<file path="src/rtl/sd_pkg.sv">
`default_nettype none
// ============================================================================
// Module      : sd_pkg
// Description : Shared constants, reader state encoding and the CMD17 frame
//               helper for the SPI-mode SD sector reader.
// Revision    : 1.0 - initial release
// ============================================================================
package sd_pkg;

    // SD command / token bytes
    localparam logic [7:0]  c_CMD17       = 8'h51;
    localparam logic [7:0]  c_DATA_TOKEN  = 8'hFE;
    localparam logic [7:0]  c_IDLE_BYTE   = 8'hFF;

    // Sector geometry
    localparam int          c_SECTOR_BYTES = 512;
    localparam int          c_SECTOR_WORDS = 256;

    // CRC16-CCITT generator polynomial
    localparam logic [15:0] c_CRC16_POLY  = 16'h1021;

    // Reader state encoding
    typedef enum logic [2:0] {
        ST_IDLE  = 3'd0,
        ST_CMD   = 3'd1,
        ST_RESP  = 3'd2,
        ST_TOKEN = 3'd3,
        ST_DATA  = 3'd4,
        ST_CRC   = 3'd5,
        ST_TAIL  = 3'd6,
        ST_ERR   = 3'd7
    } rd_state_e;

    // Byte idx (0..5) of the CMD17 frame: opcode, 4 address bytes MSB first,
    // and a dummy CRC byte (CRC is ignored by the card in SPI mode).
    function automatic logic [7:0] cmd_frame_byte(input logic [31:0] addr,
                                                  input logic [2:0]  idx);
        logic [7:0] b;
        case (idx)
            3'd0:    b = c_CMD17;
            3'd1:    b = addr[31:24];
            3'd2:    b = addr[23:16];
            3'd3:    b = addr[15:8];
            3'd4:    b = addr[7:0];
            default: b = c_IDLE_BYTE;
        endcase
        return b;
    endfunction

endpackage : sd_pkg
`default_nettype wire

</file>
<file path="src/rtl/sd_crc16.sv">
`default_nettype none
// ============================================================================
// Module      : sd_crc16
// Description : Bit-serial CRC16-CCITT (poly 0x1021, init 0), MSB first.
//               Only built when SD_RD_CRC_CHECK_EN is defined, since it is
//               instantiated solely by the reader's CRC check.
// Ports       : clk    - system clock
//               rst_n  - synchronous active-low reset
//               clr    - clear the remainder to 0
//               en     - shift in one data bit
//               din    - data bit
//               crc    - current remainder
// Revision    : 1.0 - initial release
// ============================================================================
`ifdef SD_RD_CRC_CHECK_EN
module sd_crc16
    import sd_pkg::*;
(
    input  logic        clk,
    input  logic        rst_n,
    input  logic        clr,
    input  logic        en,
    input  logic        din,
    output logic [15:0] crc
);

    logic [15:0] crc_q;
    logic [15:0] crc_d;
    logic        w_fb;

    always_comb begin
        w_fb  = crc_q[15] ^ din;
        crc_d = crc_q;
        if (clr) begin
            crc_d = 16'h0000;
        end else if (en) begin
            crc_d = {crc_q[14:0], 1'b0} ^ (w_fb ? c_CRC16_POLY : 16'h0000);
        end
    end

    always_ff @(posedge clk) begin
        if (!rst_n) begin
            crc_q <= 16'h0000;
        end else begin
            crc_q <= crc_d;
        end
    end

    assign crc = crc_q;

endmodule : sd_crc16
`endif
`default_nettype wire

</file>
<file path="src/rtl/sd_sec_read.sv">
`default_nettype none
// ============================================================================
// Module      : sd_sec_read
// Description : SPI-mode SD single-sector reader. On a rising edge of
//               rd_start_en (card initialised, reader idle) it sends CMD17,
//               waits for R1 and the 0xFE data token, then streams the 512
//               payload bytes out as 256 16-bit words.
// Parameters  : CLK_DIV     - SPI half-period in clk cycles (>= 1)
//               RESP_POLLS  - max poll bytes while waiting for R1
//               TOKEN_POLLS - max poll bytes while waiting for the data token
// Options     : SD_RD_CRC_CHECK_EN - check CRC16 of the payload; a mismatch
//               sets rd_err. Undefined: CRC bytes are discarded.
// Ports       : clk, rst_n (sync, active-low)
//               sd_init_done, rd_start_en, rd_sec_addr    - request side
//               rd_busy, rd_val_en, rd_val_data, rd_err   - result side
//               sd_cs, sd_sclk, sd_mosi, sd_miso          - SPI mode 0 pins
// Revision    : 1.0 - initial release
// ============================================================================
module sd_sec_read
    import sd_pkg::*;
#(
    parameter int CLK_DIV     = 2,
    parameter int RESP_POLLS  = 8,
    parameter int TOKEN_POLLS = 4096
) (
    input  logic        clk,
    input  logic        rst_n,
    input  logic        sd_init_done,
    input  logic        rd_start_en,
    input  logic [31:0] rd_sec_addr,
    output logic        rd_busy,
    output logic        rd_val_en,
    output logic [15:0] rd_val_data,
    output logic        rd_err,
    output logic        sd_cs,
    output logic        sd_sclk,
    output logic        sd_mosi,
    input  logic        sd_miso
);

    localparam int               c_DIV_W      = (CLK_DIV > 1) ? $clog2(CLK_DIV) : 1;
    localparam logic [c_DIV_W-1:0] c_DIV_MAX  = c_DIV_W'(CLK_DIV - 1);
    localparam logic [12:0]      c_RESP_LAST  = 13'(RESP_POLLS - 1);
    localparam logic [12:0]      c_TOKEN_LAST = 13'(TOKEN_POLLS - 1);
    localparam logic [9:0]       c_LAST_DATA  = 10'(c_SECTOR_BYTES - 1);

    rd_state_e            state_q, state_d;
    logic [c_DIV_W-1:0]   div_q, div_d;
    logic [2:0]           bit_q, bit_d;
    logic [9:0]           byte_q, byte_d;
    logic [12:0]          poll_q, poll_d;
    logic [7:0]           tx_q, tx_d;     // tx_q[7] is the MOSI pin
    logic [7:0]           rx_q, rx_d;
    logic [31:0]          addr_q, addr_d;
    logic [7:0]           hi_q, hi_d;     // first (upper) byte of current word
    logic                 start_prev_q;
    logic                 busy_q, busy_d;
    logic                 val_en_q, val_en_d;
    logic [15:0]          val_data_q, val_data_d;
    logic                 err_q, err_d;
    logic                 cs_q, cs_d;
    logic                 sclk_q, sclk_d;

    logic                 w_tick;
    logic                 w_trigger;
    logic [7:0]           w_rx_full;
    logic [7:0]           w_next_byte;
    logic                 w_go_err;

`ifdef SD_RD_CRC_CHECK_EN
    logic [7:0]           crc_hi_q, crc_hi_d;
    logic [15:0]          w_crc;
    logic                 w_crc_en;

    // Payload bits enter the CRC as they are sampled on rising SCLK.
    assign w_crc_en = w_tick & ~sclk_q & (state_q == ST_DATA);

    sd_crc16 u_crc (
        .clk   (clk),
        .rst_n (rst_n),
        .clr   (w_trigger),
        .en    (w_crc_en),
        .din   (sd_miso),
        .crc   (w_crc)
    );
`endif

    assign w_tick    = (div_q == c_DIV_MAX);
    assign w_trigger = rd_start_en & ~start_prev_q & sd_init_done & (state_q == ST_IDLE);
    assign w_rx_full = {rx_q[6:0], sd_miso};

    // Rising SCLK samples MISO and emits completed words; falling SCLK shifts
    // MOSI and, on the last bit of a byte, makes all per-byte state decisions
    // using the fully assembled rx_q.
    always_comb begin
        state_d     = state_q;
        div_d       = div_q;
        bit_d       = bit_q;
        byte_d      = byte_q;
        poll_d      = poll_q;
        tx_d        = tx_q;
        rx_d        = rx_q;
        addr_d      = addr_q;
        hi_d        = hi_q;
        busy_d      = busy_q;
        val_en_d    = 1'b0;
        val_data_d  = val_data_q;
        err_d       = err_q;
        cs_d        = cs_q;
        sclk_d      = sclk_q;
        w_next_byte = c_IDLE_BYTE;
        w_go_err    = 1'b0;
`ifdef SD_RD_CRC_CHECK_EN
        crc_hi_d    = crc_hi_q;
`endif

        if (state_q == ST_IDLE) begin
            div_d = '0;
            if (w_trigger) begin
                state_d = ST_CMD;
                busy_d  = 1'b1;
                cs_d    = 1'b0;
                err_d   = 1'b0;
                addr_d  = rd_sec_addr;
                tx_d    = c_CMD17;      // first MOSI bit set up before first rise
                sclk_d  = 1'b0;
                bit_d   = 3'd0;
                byte_d  = 10'd0;
                poll_d  = 13'd0;
            end
        end else begin
            div_d = w_tick ? '0 : div_q + 1'b1;
            if (w_tick) begin
                if (!sclk_q) begin
                    sclk_d = 1'b1;
                    rx_d   = w_rx_full;
                    if (bit_q == 3'd7) begin
                        if (state_q == ST_DATA) begin
                            if (!byte_q[0]) begin
                                hi_d = w_rx_full;
                            end else begin
                                val_en_d   = 1'b1;
                                val_data_d = {hi_q, w_rx_full};
                            end
                        end
`ifdef SD_RD_CRC_CHECK_EN
                        if (state_q == ST_CRC && !byte_q[0]) begin
                            crc_hi_d = w_rx_full;
                        end
`endif
                    end
                end else begin
                    sclk_d = 1'b0;
                    bit_d  = bit_q + 3'd1;
                    tx_d   = {tx_q[6:0], 1'b1};
                    if (bit_q == 3'd7) begin
                        byte_d = byte_q + 10'd1;
                        case (state_q)
                            ST_CMD: begin
                                if (byte_q == 10'd5) begin
                                    state_d = ST_RESP;
                                    byte_d  = 10'd0;
                                    poll_d  = 13'd0;
                                end else begin
                                    w_next_byte = cmd_frame_byte(addr_q, byte_q[2:0] + 3'd1);
                                end
                            end
                            ST_RESP: begin
                                if (!rx_q[7]) begin
                                    if (rx_q == 8'h00) begin
                                        state_d = ST_TOKEN;
                                        poll_d  = 13'd0;
                                    end else begin
                                        w_go_err = 1'b1;
                                    end
                                end else if (poll_q == c_RESP_LAST) begin
                                    w_go_err = 1'b1;
                                end else begin
                                    poll_d = poll_q + 13'd1;
                                end
                            end
                            ST_TOKEN: begin
                                if (rx_q == c_DATA_TOKEN) begin
                                    state_d = ST_DATA;
                                    byte_d  = 10'd0;
                                end else if (rx_q[7:4] == 4'h0) begin
                                    w_go_err = 1'b1;  // data error token
                                end else if (poll_q == c_TOKEN_LAST) begin
                                    w_go_err = 1'b1;
                                end else begin
                                    poll_d = poll_q + 13'd1;
                                end
                            end
                            ST_DATA: begin
                                if (byte_q == c_LAST_DATA) begin
                                    state_d = ST_CRC;
                                    byte_d  = 10'd0;
                                end
                            end
                            ST_CRC: begin
                                if (byte_q[0]) begin
                                    state_d = ST_TAIL;
                                    cs_d    = 1'b1;
`ifdef SD_RD_CRC_CHECK_EN
                                    if ({crc_hi_q, rx_q} != w_crc) begin
                                        err_d = 1'b1;
                                    end
`endif
                                end
                            end
                            ST_TAIL, ST_ERR: begin
                                // 8 idle clocks with CS high are done
                                state_d = ST_IDLE;
                                busy_d  = 1'b0;
                            end
                            default: begin
                                state_d = ST_IDLE;
                            end
                        endcase
                        if (w_go_err) begin
                            state_d = ST_ERR;
                            cs_d    = 1'b1;
                            err_d   = 1'b1;
                        end
                        tx_d = w_next_byte;
                    end
                end
            end
        end
    end

    always_ff @(posedge clk) begin
        if (!rst_n) begin
            state_q      <= ST_IDLE;
            div_q        <= '0;
            bit_q        <= 3'd0;
            byte_q       <= 10'd0;
            poll_q       <= 13'd0;
            tx_q         <= c_IDLE_BYTE;
            rx_q         <= 8'h00;
            addr_q       <= 32'h0;
            hi_q         <= 8'h00;
            start_prev_q <= 1'b0;
            busy_q       <= 1'b0;
            val_en_q     <= 1'b0;
            val_data_q   <= 16'h0000;
            err_q        <= 1'b0;
            cs_q         <= 1'b1;
            sclk_q       <= 1'b0;
`ifdef SD_RD_CRC_CHECK_EN
            crc_hi_q     <= 8'h00;
`endif
        end else begin
            state_q      <= state_d;
            div_q        <= div_d;
            bit_q        <= bit_d;
            byte_q       <= byte_d;
            poll_q       <= poll_d;
            tx_q         <= tx_d;
            rx_q         <= rx_d;
            addr_q       <= addr_d;
            hi_q         <= hi_d;
            start_prev_q <= rd_start_en;
            busy_q       <= busy_d;
            val_en_q     <= val_en_d;
            val_data_q   <= val_data_d;
            err_q        <= err_d;
            cs_q         <= cs_d;
            sclk_q       <= sclk_d;
`ifdef SD_RD_CRC_CHECK_EN
            crc_hi_q     <= crc_hi_d;
`endif
        end
    end

    assign rd_busy     = busy_q;
    assign rd_val_en   = val_en_q;
    assign rd_val_data = val_data_q;
    assign rd_err      = err_q;
    assign sd_cs       = cs_q;
    assign sd_sclk     = sclk_q;
    assign sd_mosi     = tx_q[7];

endmodule : sd_sec_read
`default_nettype wire

</file>
<file path="config.mk">
export PLATFORM = ihp-sg13g2
export DESIGN_NAME = sd_sec_read
export DESIGN_NICKNAME = d
export VERILOG_FILES = /design/src/rtl/sd_pkg.sv /design/src/rtl/sd_crc16.sv /design/src/rtl/sd_sec_read.sv
export SDC_FILE = /design/constraint.sdc
export NUM_CORES = 1
export LEC_CHECK = 0
export ABC_CLOCK_PERIOD_IN_PS = 3000
export BUFFER_PORTS_ARGS = -buffer_cell sg13g2_buf_4
export CORE_AREA = 18 18 156 159
export DETAILED_ROUTE_END_ITERATION = 7
export DIE_AREA = 0 0 174 177
export PLACE_DENSITY = 0.85
export REMOVE_ABC_BUFFERS = 1
export SLEW_MARGIN = 0
export SYNTH_ARGS = -nofsm -noshare
export SYNTH_HDL_FRONTEND = slang
export SYNTH_SLANG_ARGS = --single-unit
export TNS_END_PERCENT = 30
</file>
<file path="constraint.sdc">
create_clock -name clk -period 3 [get_ports clk]
set_input_delay 0.3 -clock clk [delete_from_list [all_inputs] [get_ports clk]]
set_output_delay 0.3 -clock clk [all_outputs]
set_load 0.1 [all_outputs]
</file>
==> results of run 1 <==
## cells by family after synthesis
| logic type | count (synthesis) | share of synthesized area, % |
|---|---|---|
| and+or+nand+nor | 292 | 25.0 |
| AOI/OAI and AO/OA | 139 | 12.7 |
| DFF | 108 | 52.0 |
| buffers and inverters | 63 | 5.08 |
| muxes | 16 | 4.03 |
| xor gates and xnor gates | 8 | 1.14 |
| other | 1 | 0.0713 |
## power breakdown
| part | switching [mW] | total [mW] | internal, mW |
|---|---|---|---|
| combinational | 0.113 | 0.185 | 0.0711 |
| sequential | 0.0148 | 2.00 | 1.98 |
| clock | 0.398 | 1.20 | 0.802 |
## per-layer routing
| layer | part of all wire (%) | up-vias | global-route usage, % |
|---|---|---|---|
| Metal1 | - | 2475 | - |
| Metal2 | 56 | 2046 | 22.5 |
| Metal3 | 39 | 137 | 11.0 |
| Metal4 | 4.3 | 4 | 0.374 |
| Metal5 | 0.16 | - | 0 |
## per-stage QoR
stage | util [%] | hold WS (ns) | cells
6_report | 64.4 | 0.159 | 802
3_3_place_gp | 60.4 | 0.267 | 781
4_1_cts | 64.4 | 0.151 | 802
3_5_place_dp | 60.4 | 0.273 | 781
5_1_grt | 64.4 | 0.139 | 802
2_1_floorplan | - | 0.252 | 681
## final cells by class
type                            count  share of cell area, %
Clock buffer                       17                   6.04
Clock inverter                      4                  0.175
Inverter                           10                  0.438
Multi-Input combinational cell    455                   35.2
Sequential cell                   108                   42.6
Tie cell                          108                   6.31
Timing Repair Buffer              100                   9.24
## registers in the layout, indices dropped and copies added, names as in the netlist, 3 cells and up
register	cells
bit_q	3
rx_q	8
tx_q	8
poll_q	13
addr_q	32
hi_q	8
state_q	3
rd_val_data	16
byte_q	10
## cells in the mapped netlist, drive strengths merged
library cell,n
nor3,12
a22oi,2
and3,4
buf,53
or3,2
o21ai,34
nand4,10
a21o,3
nor2b,9
xor2,5
nand2b,32
inv,10
tiehi,1
and4,3
nand3,16
nand2,116
mux2,10
nand3b,8
xnor2,3
a221oi,3
and2,20
or4,6
or2,8
nor4,13
mux4,6
a21oi,97
nor2,33
dfrbpq,108
## worst min-delay path by stage
stage	to	slack [ns]	cells past startpoint
floorplan	div_q$_SDFF_PP0_	0.25	1
global placement	div_q$_SDFF_PP0_	0.27	1
detailed placement	div_q$_SDFF_PP0_	0.27	1
CTS	start_prev_q$_SDFF_PN0_	0.15	2
global route	addr_q[5]$_SDFFE_PN0P_	0.14	3
finish	start_prev_q$_SDFF_PN0_	0.16	2
==> results.txt, run 1 <==
Routed WL - 17500 um
pin count of the biggest net entering global routing - 17
multi-input combinational cell area - 4370 um^2
layout cell share with drive strength beyond 1 - 9.73%
Syn-to-layout area delta - 21.9%
Crit path buffers/inverters - 2
placement row count - 37
Antenna Cells - 0
DRC - 0
core area - 19300 um^2
Worst R2R Path Depth - 8
Setup crit end - rd_val_data[2]$_SDFFE_PN0P_
CP delay by family, top - simple AND/OR/NAND/NOR gates
Synth area leaders - dfrbpq_1 (52%), a21oi_1 (8.6%), nand2_1 (8.3%)
Worst slew margin - 76.3%
Final ANT Viol Nets - 0
DP Worst Slack - 1.01 ns
Vias - 4662
design area - 12400 um^2
Final WS setup - 1.01 ns
drt pass-1 iters - 4
Syn Inst Count - 627
clock sink total - 108
CTS tree - built
Initial DRC Count - 277
Slew Viols, Final - 0
clk buf depth - 2
crit path capture type - flop
first-pass GRT wire length - 29200 um
most frequent cells in the layout - nand2_1 (116), dfrbpq_1 (108), tiehi (108)
worst reg2reg startpoint - state_q[0]$_SDFFE_PN0P_
CP startpoint kind - flop
Post-DP Area - 11600 um^2
Power Total - 3.38 mW
Netlist Area Pre-Place - 10200 um^2
fin crit share - 66.2%
Metal2 wire length - 9840 um
die width - 174 um
maxcap violations - 0
Die H - 177 um
setup tns final - 0 ns
Final min period - 1.99 ns
total gr overflow - 0
max-fanout violation count - 1
Setup Fix Bufs, Post-CTS - 0
Cell Pwr Density - 272 nW/um^2
TritonCTS Buffers - 17
I/O pins - 59
GP Congestion - 0.522
Tot GR Track Use - 8.08%
WP data arrival - 2.15 ns
Synth warnings - 1
crit path cell chain - or3_1 > nand2_1 > or2_1 > nor4_1 > buf_1 > buf_1 > nand2_1 > a21oi_1
Worst-Margin Slew - 0.594 ns
Detailed Place HPWL - 13600 um
vias in the first global route - 4693
Hold Vio Cnt, Final - 0
worst path required time - 3.17 ns
violated checks - max-fanout violations
WP depth - 8
Avg Cell Area, Syn - 16.2 um^2
Metal3 WL - 6900 um
H-tree depth - 4
port bufs - 58
largest area contributor in the netlist - dfrbpq_1
Worst IR Drop VDD - 5.79 mV
sequential cell area - 5290 um^2
Seq/Total Area, Yosys - 52.0%
CP max stage cell - nor4_1
Starting Density - 52.8%
Final setup viols - 0
flops & latches, synth - 108
r2r setup slk - 1.01 ns
TAP cells - 0
Static Leak - 499 nW
Worst-Skew Late Latency - 0.30 ns
crit-path max FO - 8
RSZ-0062 raised after global routing - no
most common cell after layout, fill and taps aside - nand2_1
count of cell types in the netlist - 33
R2R Path End - rd_val_data[2]$_SDFFE_PN0P_
cts hold-fix bufs - 0
clock transition at the registers of the reported paths - 0.03 ns
die area - 30800 um^2
fmax - 503 MHz
clock root cell - buf_8
vias per cell - 5.81
post_cts resized - 0
critical path class - reg2reg
hold_sp - rd_start_en
fillers - 955
nets@finish - 837
Worst Hold Class - in2reg
Final Skew - 0.00839 ns
CP peak stage delay - 0.52 ns
area share of the largest cell type after synthesis - 52.0%
status - complete, but fails checks
start point of the critical path - state_q[0]$_SDFFE_PN0P_
drt wl/cell - 21.9 um
initial antenna violation count - 0
routed wl Metal4 - 762 um
(Power assumes the default switching activity.)
==> inputs of run 2 (changes only) <==
--- a/config.mk
+++ b/config.mk
@@ -5,7 +5,7 @@
 export SDC_FILE = /design/constraint.sdc
 export NUM_CORES = 1
 export LEC_CHECK = 0
-export ABC_CLOCK_PERIOD_IN_PS = 3000
+export ABC_CLOCK_PERIOD_IN_PS = 2040
 export BUFFER_PORTS_ARGS = -buffer_cell sg13g2_buf_4
 export CORE_AREA = 18 18 156 159
 export DETAILED_ROUTE_END_ITERATION = 7
==> constraint.sdc (replaced) <==
create_clock -name clk -period 2.04 [get_ports clk]
set_input_delay 0.204 -clock clk [delete_from_list [all_inputs] [get_ports clk]]
set_output_delay 0.204 -clock clk [all_outputs]
set_load 0.1 [all_outputs]
==> results.txt, run 2 (synthesis gave the netlist of run 1 again) <==
status - complete, but fails checks
violated checks - max-fanout violations
WP data arrival - 2.02 ns
Vias - 4826
nets@finish - 846
clock transition at the registers of the reported paths - 0.03 ns
Finished Layout Cells - 811
TAP cells - 0
vias in the first global route - 4759
core area - 19300 um^2
drt pass-1 iters - 5
Worst slew margin - 82.8%
first-pass GRT wire length - 29900 um
vias per cell - 5.95
drt wl/cell - 22.6 um
layout cell share with drive strength beyond 1 - 10.2%
most frequent cells in the layout - nand2_1 (116), dfrbpq_1 (108), tiehi (108)
Hold Vio Cnt, Final - 0
Detailed Place HPWL - 14100 um
Slew Viols, Final - 0
Cell Pwr Density - 399 nW/um^2
fmax - 538 MHz
max reg flops - 32
Worst IR Drop VDD - 5.59 mV
Antenna Cells - 0
worst path required time - 2.20 ns
Worst-Skew Late Latency - 0.30 ns
fillers - 924
fin crit share - 91.2%
Tot GR Track Use - 8.27%
die area - 30800 um^2
pin count of the biggest net entering global routing - 17
Final Skew - 0.00672 ns
crit path capture type - flop
most common cell after layout, fill and taps aside - nand2_1
crit-path max FO - 8
port bufs - 58
Final min period - 1.86 ns
Static Leak - 502 nW
TritonCTS Buffers - 17
max-fanout violation count - 1
Initial DRC Count - 310
placement row count - 37
DP Worst Slack - 0.147 ns
maxcap violations - 0
Final WS setup - 0.180 ns
GP Congestion - 0.521
clk buf depth - 2
die width - 174 um
Util after Layout - 64.8%
Die H - 177 um
largest reg by FF count - addr_q
Syn-to-layout area delta - 22.7%
RSZ-0062 raised after global routing - no
Final ANT Viol Nets - 0
clock root cell - buf_8
Worst Hold Class - in2reg
Routed WL - 18300 um
CTS tree - built
Starting Density - 52.8%
clock sink total - 108
CP startpoint kind - flop
H-tree depth - 4
critical path class - reg2reg
hold slack - 0.0644 ns
DRC - 0
total gr overflow - 0
I/O pins - 59
Final setup viols - 0
initial antenna violation count - 0
dpl cells - 788
Worst-Margin Slew - 0.430 ns
==> run 2: power by group <==
part	total (mW)	internal (mW)	switching [mW]
logic	0.281	0.108	0.174
clock network	1.77	1.18	0.586
registers	2.94	2.92	0.0197
==> run 2: worst paths after layout <==
| path | depth (start not counted) | endpoint | slack, ns | start |
|---|---|---|---|---|
| setup / recovery | 8 | byte_q[8]$_SDFFE_PN0P_ | 0.18 | state_q[2]$_SDFFE_PN0P_ |
| hold / removal | 2 | start_prev_q$_SDFF_PN0_ | 0.06 | rd_start_en |
| setup reg to reg | 8 | byte_q[8]$_SDFFE_PN0P_ | 0.18 | state_q[2]$_SDFFE_PN0P_ |
| hold reg to reg | 2 | addr_q[1]$_SDFFE_PN0P_ | 0.30 | addr_q[1]$_SDFFE_PN0P_ |
==> run 2: critical path, cell delays in order, from the launching register on <==
cell and delay [ns]:
dfrbpq_1 0.23, buf_1 0.16, nor3_2 0.24, nor2_1 0.20, nor4_2 0.30, and3_1 0.25, nand4_1 0.16, xor2_1 0.13
nor2_1 0.07
==> run 2: what timing repair did <==
item	in CTS	in global routing
resized for setup	0	1
setup endpoints to repair	0	5
hold endpoints to repair	0	0
setup buffers	0	2
hold buffers	0	0
==> run 2: stage by stage <==
| stage | setup TNS [ns] | total power [mW] | instance area, um^2 |
|---|---|---|---|
| 5_1_grt | 0 | 5.11 | 12500 |
| 3_3_place_gp | 0 | 3.22 | 11700 |
| 6_report | 0 | 4.98 | 12500 |
| 2_1_floorplan | -5.60 | 3.12 | 10500 |
| 4_1_cts | 0 | 5.00 | 12500 |
| 3_5_place_dp | 0 | 3.23 | 11700 |
==> run 2: metal layers <==
metal	wire (um)	share of wire [%]	up-vias	GRT usage, %
Metal1	-	-	2494	-
Metal2	10400	57	2140	23.2
Metal5	15	0.082	-	0
Metal3	6920	38	188	11.2
Metal4	930	5.1	4	0.284
==> run 2: area by class of cell <==
cell class	instances	area (um^2)	area share, %
clock inverter	4	21.8	0.174
clock buffer	17	749	6.00
inverter	10	54.4	0.436
sequential	108	5290	42.4
timing repair buffer	109	1220	9.76
tie	108	784	6.28
multi-input combinational	455	4370	35.0
==> inputs of run 3 (changes only) <==
--- a/config.mk
+++ b/config.mk
@@ -11,7 +11,6 @@
 export DETAILED_ROUTE_END_ITERATION = 7
 export DIE_AREA = 0 0 174 177
 export PLACE_DENSITY = 0.85
-export REMOVE_ABC_BUFFERS = 1
 export SLEW_MARGIN = 0
 export SYNTH_ARGS = -nofsm -noshare
 export SYNTH_HDL_FRONTEND = slang
==> results.txt, run 3 (synthesis gave the netlist of run 1 again) <==
Worst slew margin - 86.6%
vias in the first global route - 4817
hold_sp - rd_start_en
die width - 174 um
Final min period - 1.89 ns
GP Congestion - 0.528
core area - 19300 um^2
Cell Pwr Density - 399 nW/um^2
TAP cells - 0
Hold EP - start_prev_q$_SDFF_PN0_
Static Leak - 498 nW
largest reg by FF count - addr_q
Int Power - 4.20 mW
routing usage on Metal3 - 11.9%
Final Skew - 0.00967 ns
Syn-to-layout area delta - 22.8%
post_cts resized - 0
hold slack - 0.0601 ns
nets@finish - 848
Routed WL - 18200 um
WP data arrival - 2.07 ns
hold depth - 2
routing usage on Metal4 - 0.478%
Final ANT Viol Nets - 0
CTS tree - built
port bufs - 58
Worst-Margin Slew - 0.337 ns
max-fanout violation count - 1
clock group share of total power - 35.5%
maxcap violations - 0
Comb power frac - 5.6%
Slew Viols, Final - 0
crit-path max FO - 8
Detailed Place HPWL - 14400 um
r2r setup slk - 0.15 ns
Post-DP Area - 11700 um^2
Initial DRC Count - 255
total gr overflow - 0
crit path capture type - flop
Worst IR Drop VDD - 7.31 mV
vias per cell - 5.79
layout cell share with drive strength beyond 1 - 10.1%
Worst R2R Path Depth - 10
Die H - 177 um
Final setup viols - 0
Vias - 4710
drt wl/cell - 22.4 um
I/O pins - 59
Hold Vio Cnt, Final - 0
clock sink total - 108
drt pass-1 iters - 4
H-tree depth - 4
sequential power share - 58.9%
fmax - 530 MHz
status - complete, but fails checks
most frequent cells in the layout - nand2_1 (116), dfrbpq_1 (108), tiehi (108)
sw frac - 15.7%
TritonCTS Buffers - 17
DRC - 0
pin count of the biggest net entering global routing - 17
die area - 30800 um^2
worst path required time - 2.22 ns
Worst-Skew Late Latency - 0.30 ns
fin crit share - 92.4%
placement row count - 37
Starting Density - 52.8%
critical path class - reg2reg
worst reg2reg startpoint - state_q[0]$_SDFFE_PN0P_
Antenna Cells - 0
most used routing layer in global routing - Metal2
first-pass GRT wire length - 29400 um
clk buf depth - 2
RSZ-0062 raised after global routing - no
clock transition at the registers of the reported paths - 0.03 ns
initial antenna violation count - 0
start point of the critical path - state_q[0]$_SDFFE_PN0P_
CP startpoint kind - flop
switching power - 784 uW
most common cell after layout, fill and taps aside - nand2_1
R2R Path End - poll_q[0]$_SDFFE_PN0P_
design area - 12500 um^2
violated checks - max-fanout violations
setup tns final - 0 ns
clock root cell - buf_8
Worst Hold Class - in2reg
Power Total - 4.99 mW
Metal2 usage - 21.6%
Tot GR Track Use - 8.16%
max reg flops - 32
run 3: how the worst max path moves through the flow:
stage	end	slack, ns
2_1_floorplan	poll_q[5]$_SDFFE_PN0P_	0.28
3_3_place_gp	poll_q[5]$_SDFFE_PN0P_	0.23
3_5_place_dp	poll_q[5]$_SDFFE_PN0P_	0.07
4_1_cts	poll_q[5]$_SDFFE_PN0P_	0.06
5_1_grt	poll_q[0]$_SDFFE_PN0P_	0.05
6_report	poll_q[0]$_SDFFE_PN0P_	0.15
run 3: stage by stage:
| stage | std cells | worst slack [ns] | util [%] |
|---|---|---|---|
| floorplan | 734 | 0.284 | - |
| global placement | 789 | 0.228 | 60.8 |
| detailed placement | 789 | 0.0726 | 60.8 |
| CTS | 810 | 0.0567 | 64.8 |
| global route | 813 | 0.0533 | 64.9 |
| finish | 813 | 0.154 | 64.9 |
run 3: critical path, stage by stage (launching register included):
cell,delay [ns]
dfrbpq_1,0.26
or3_1,0.20
mux2_1,0.27
a221oi_1,0.11
buf_2,0.12
nand4_1,0.13
buf_1,0.13
or2_1,0.18
buf_2,0.14
mux2_1,0.13
and2_1,0.09
run 3: routing by layer:
| layer | vias up | routed length (um) | share of wire [%] |
|---|---|---|---|
| Metal5 | - | 0 | 0 |
| Metal4 | 0 | 705 | 3.9 |
| Metal3 | 116 | 7480 | 41 |
| Metal2 | 2099 | 10100 | 55 |
| Metal1 | 2495 | - | - |
run 3: area by class of cell:
| class | count | area [um^2] |
|---|---|---|
| Fill cell | 931 | 6770 |
| Sequential cell | 108 | 5290 |
| Multi-Input combinational cell | 455 | 4370 |
| Timing Repair Buffer | 111 | 1230 |
| Tie cell | 108 | 784 |
| Clock buffer | 17 | 749 |
| Inverter | 10 | 54.4 |
| Clock inverter | 4 | 21.8 |
run 3: power groups by stage:
stage	clock network, mW	logic, mW	registers [mW]
floorplan	0	0.178	2.97
global placement	0	0.263	2.96
detailed placement	0	0.270	2.96
CTS	1.80	0.272	2.94
global route	1.87	0.308	2.94
finish	1.77	0.279	2.94
run 3: what timing repair did:
item / CTS / global route
hold buffers: 0 / 0
setup buffers: 0 / 3
endpoints found under the setup margin: 0 / 9
endpoints found under the hold margin: 0 / 0
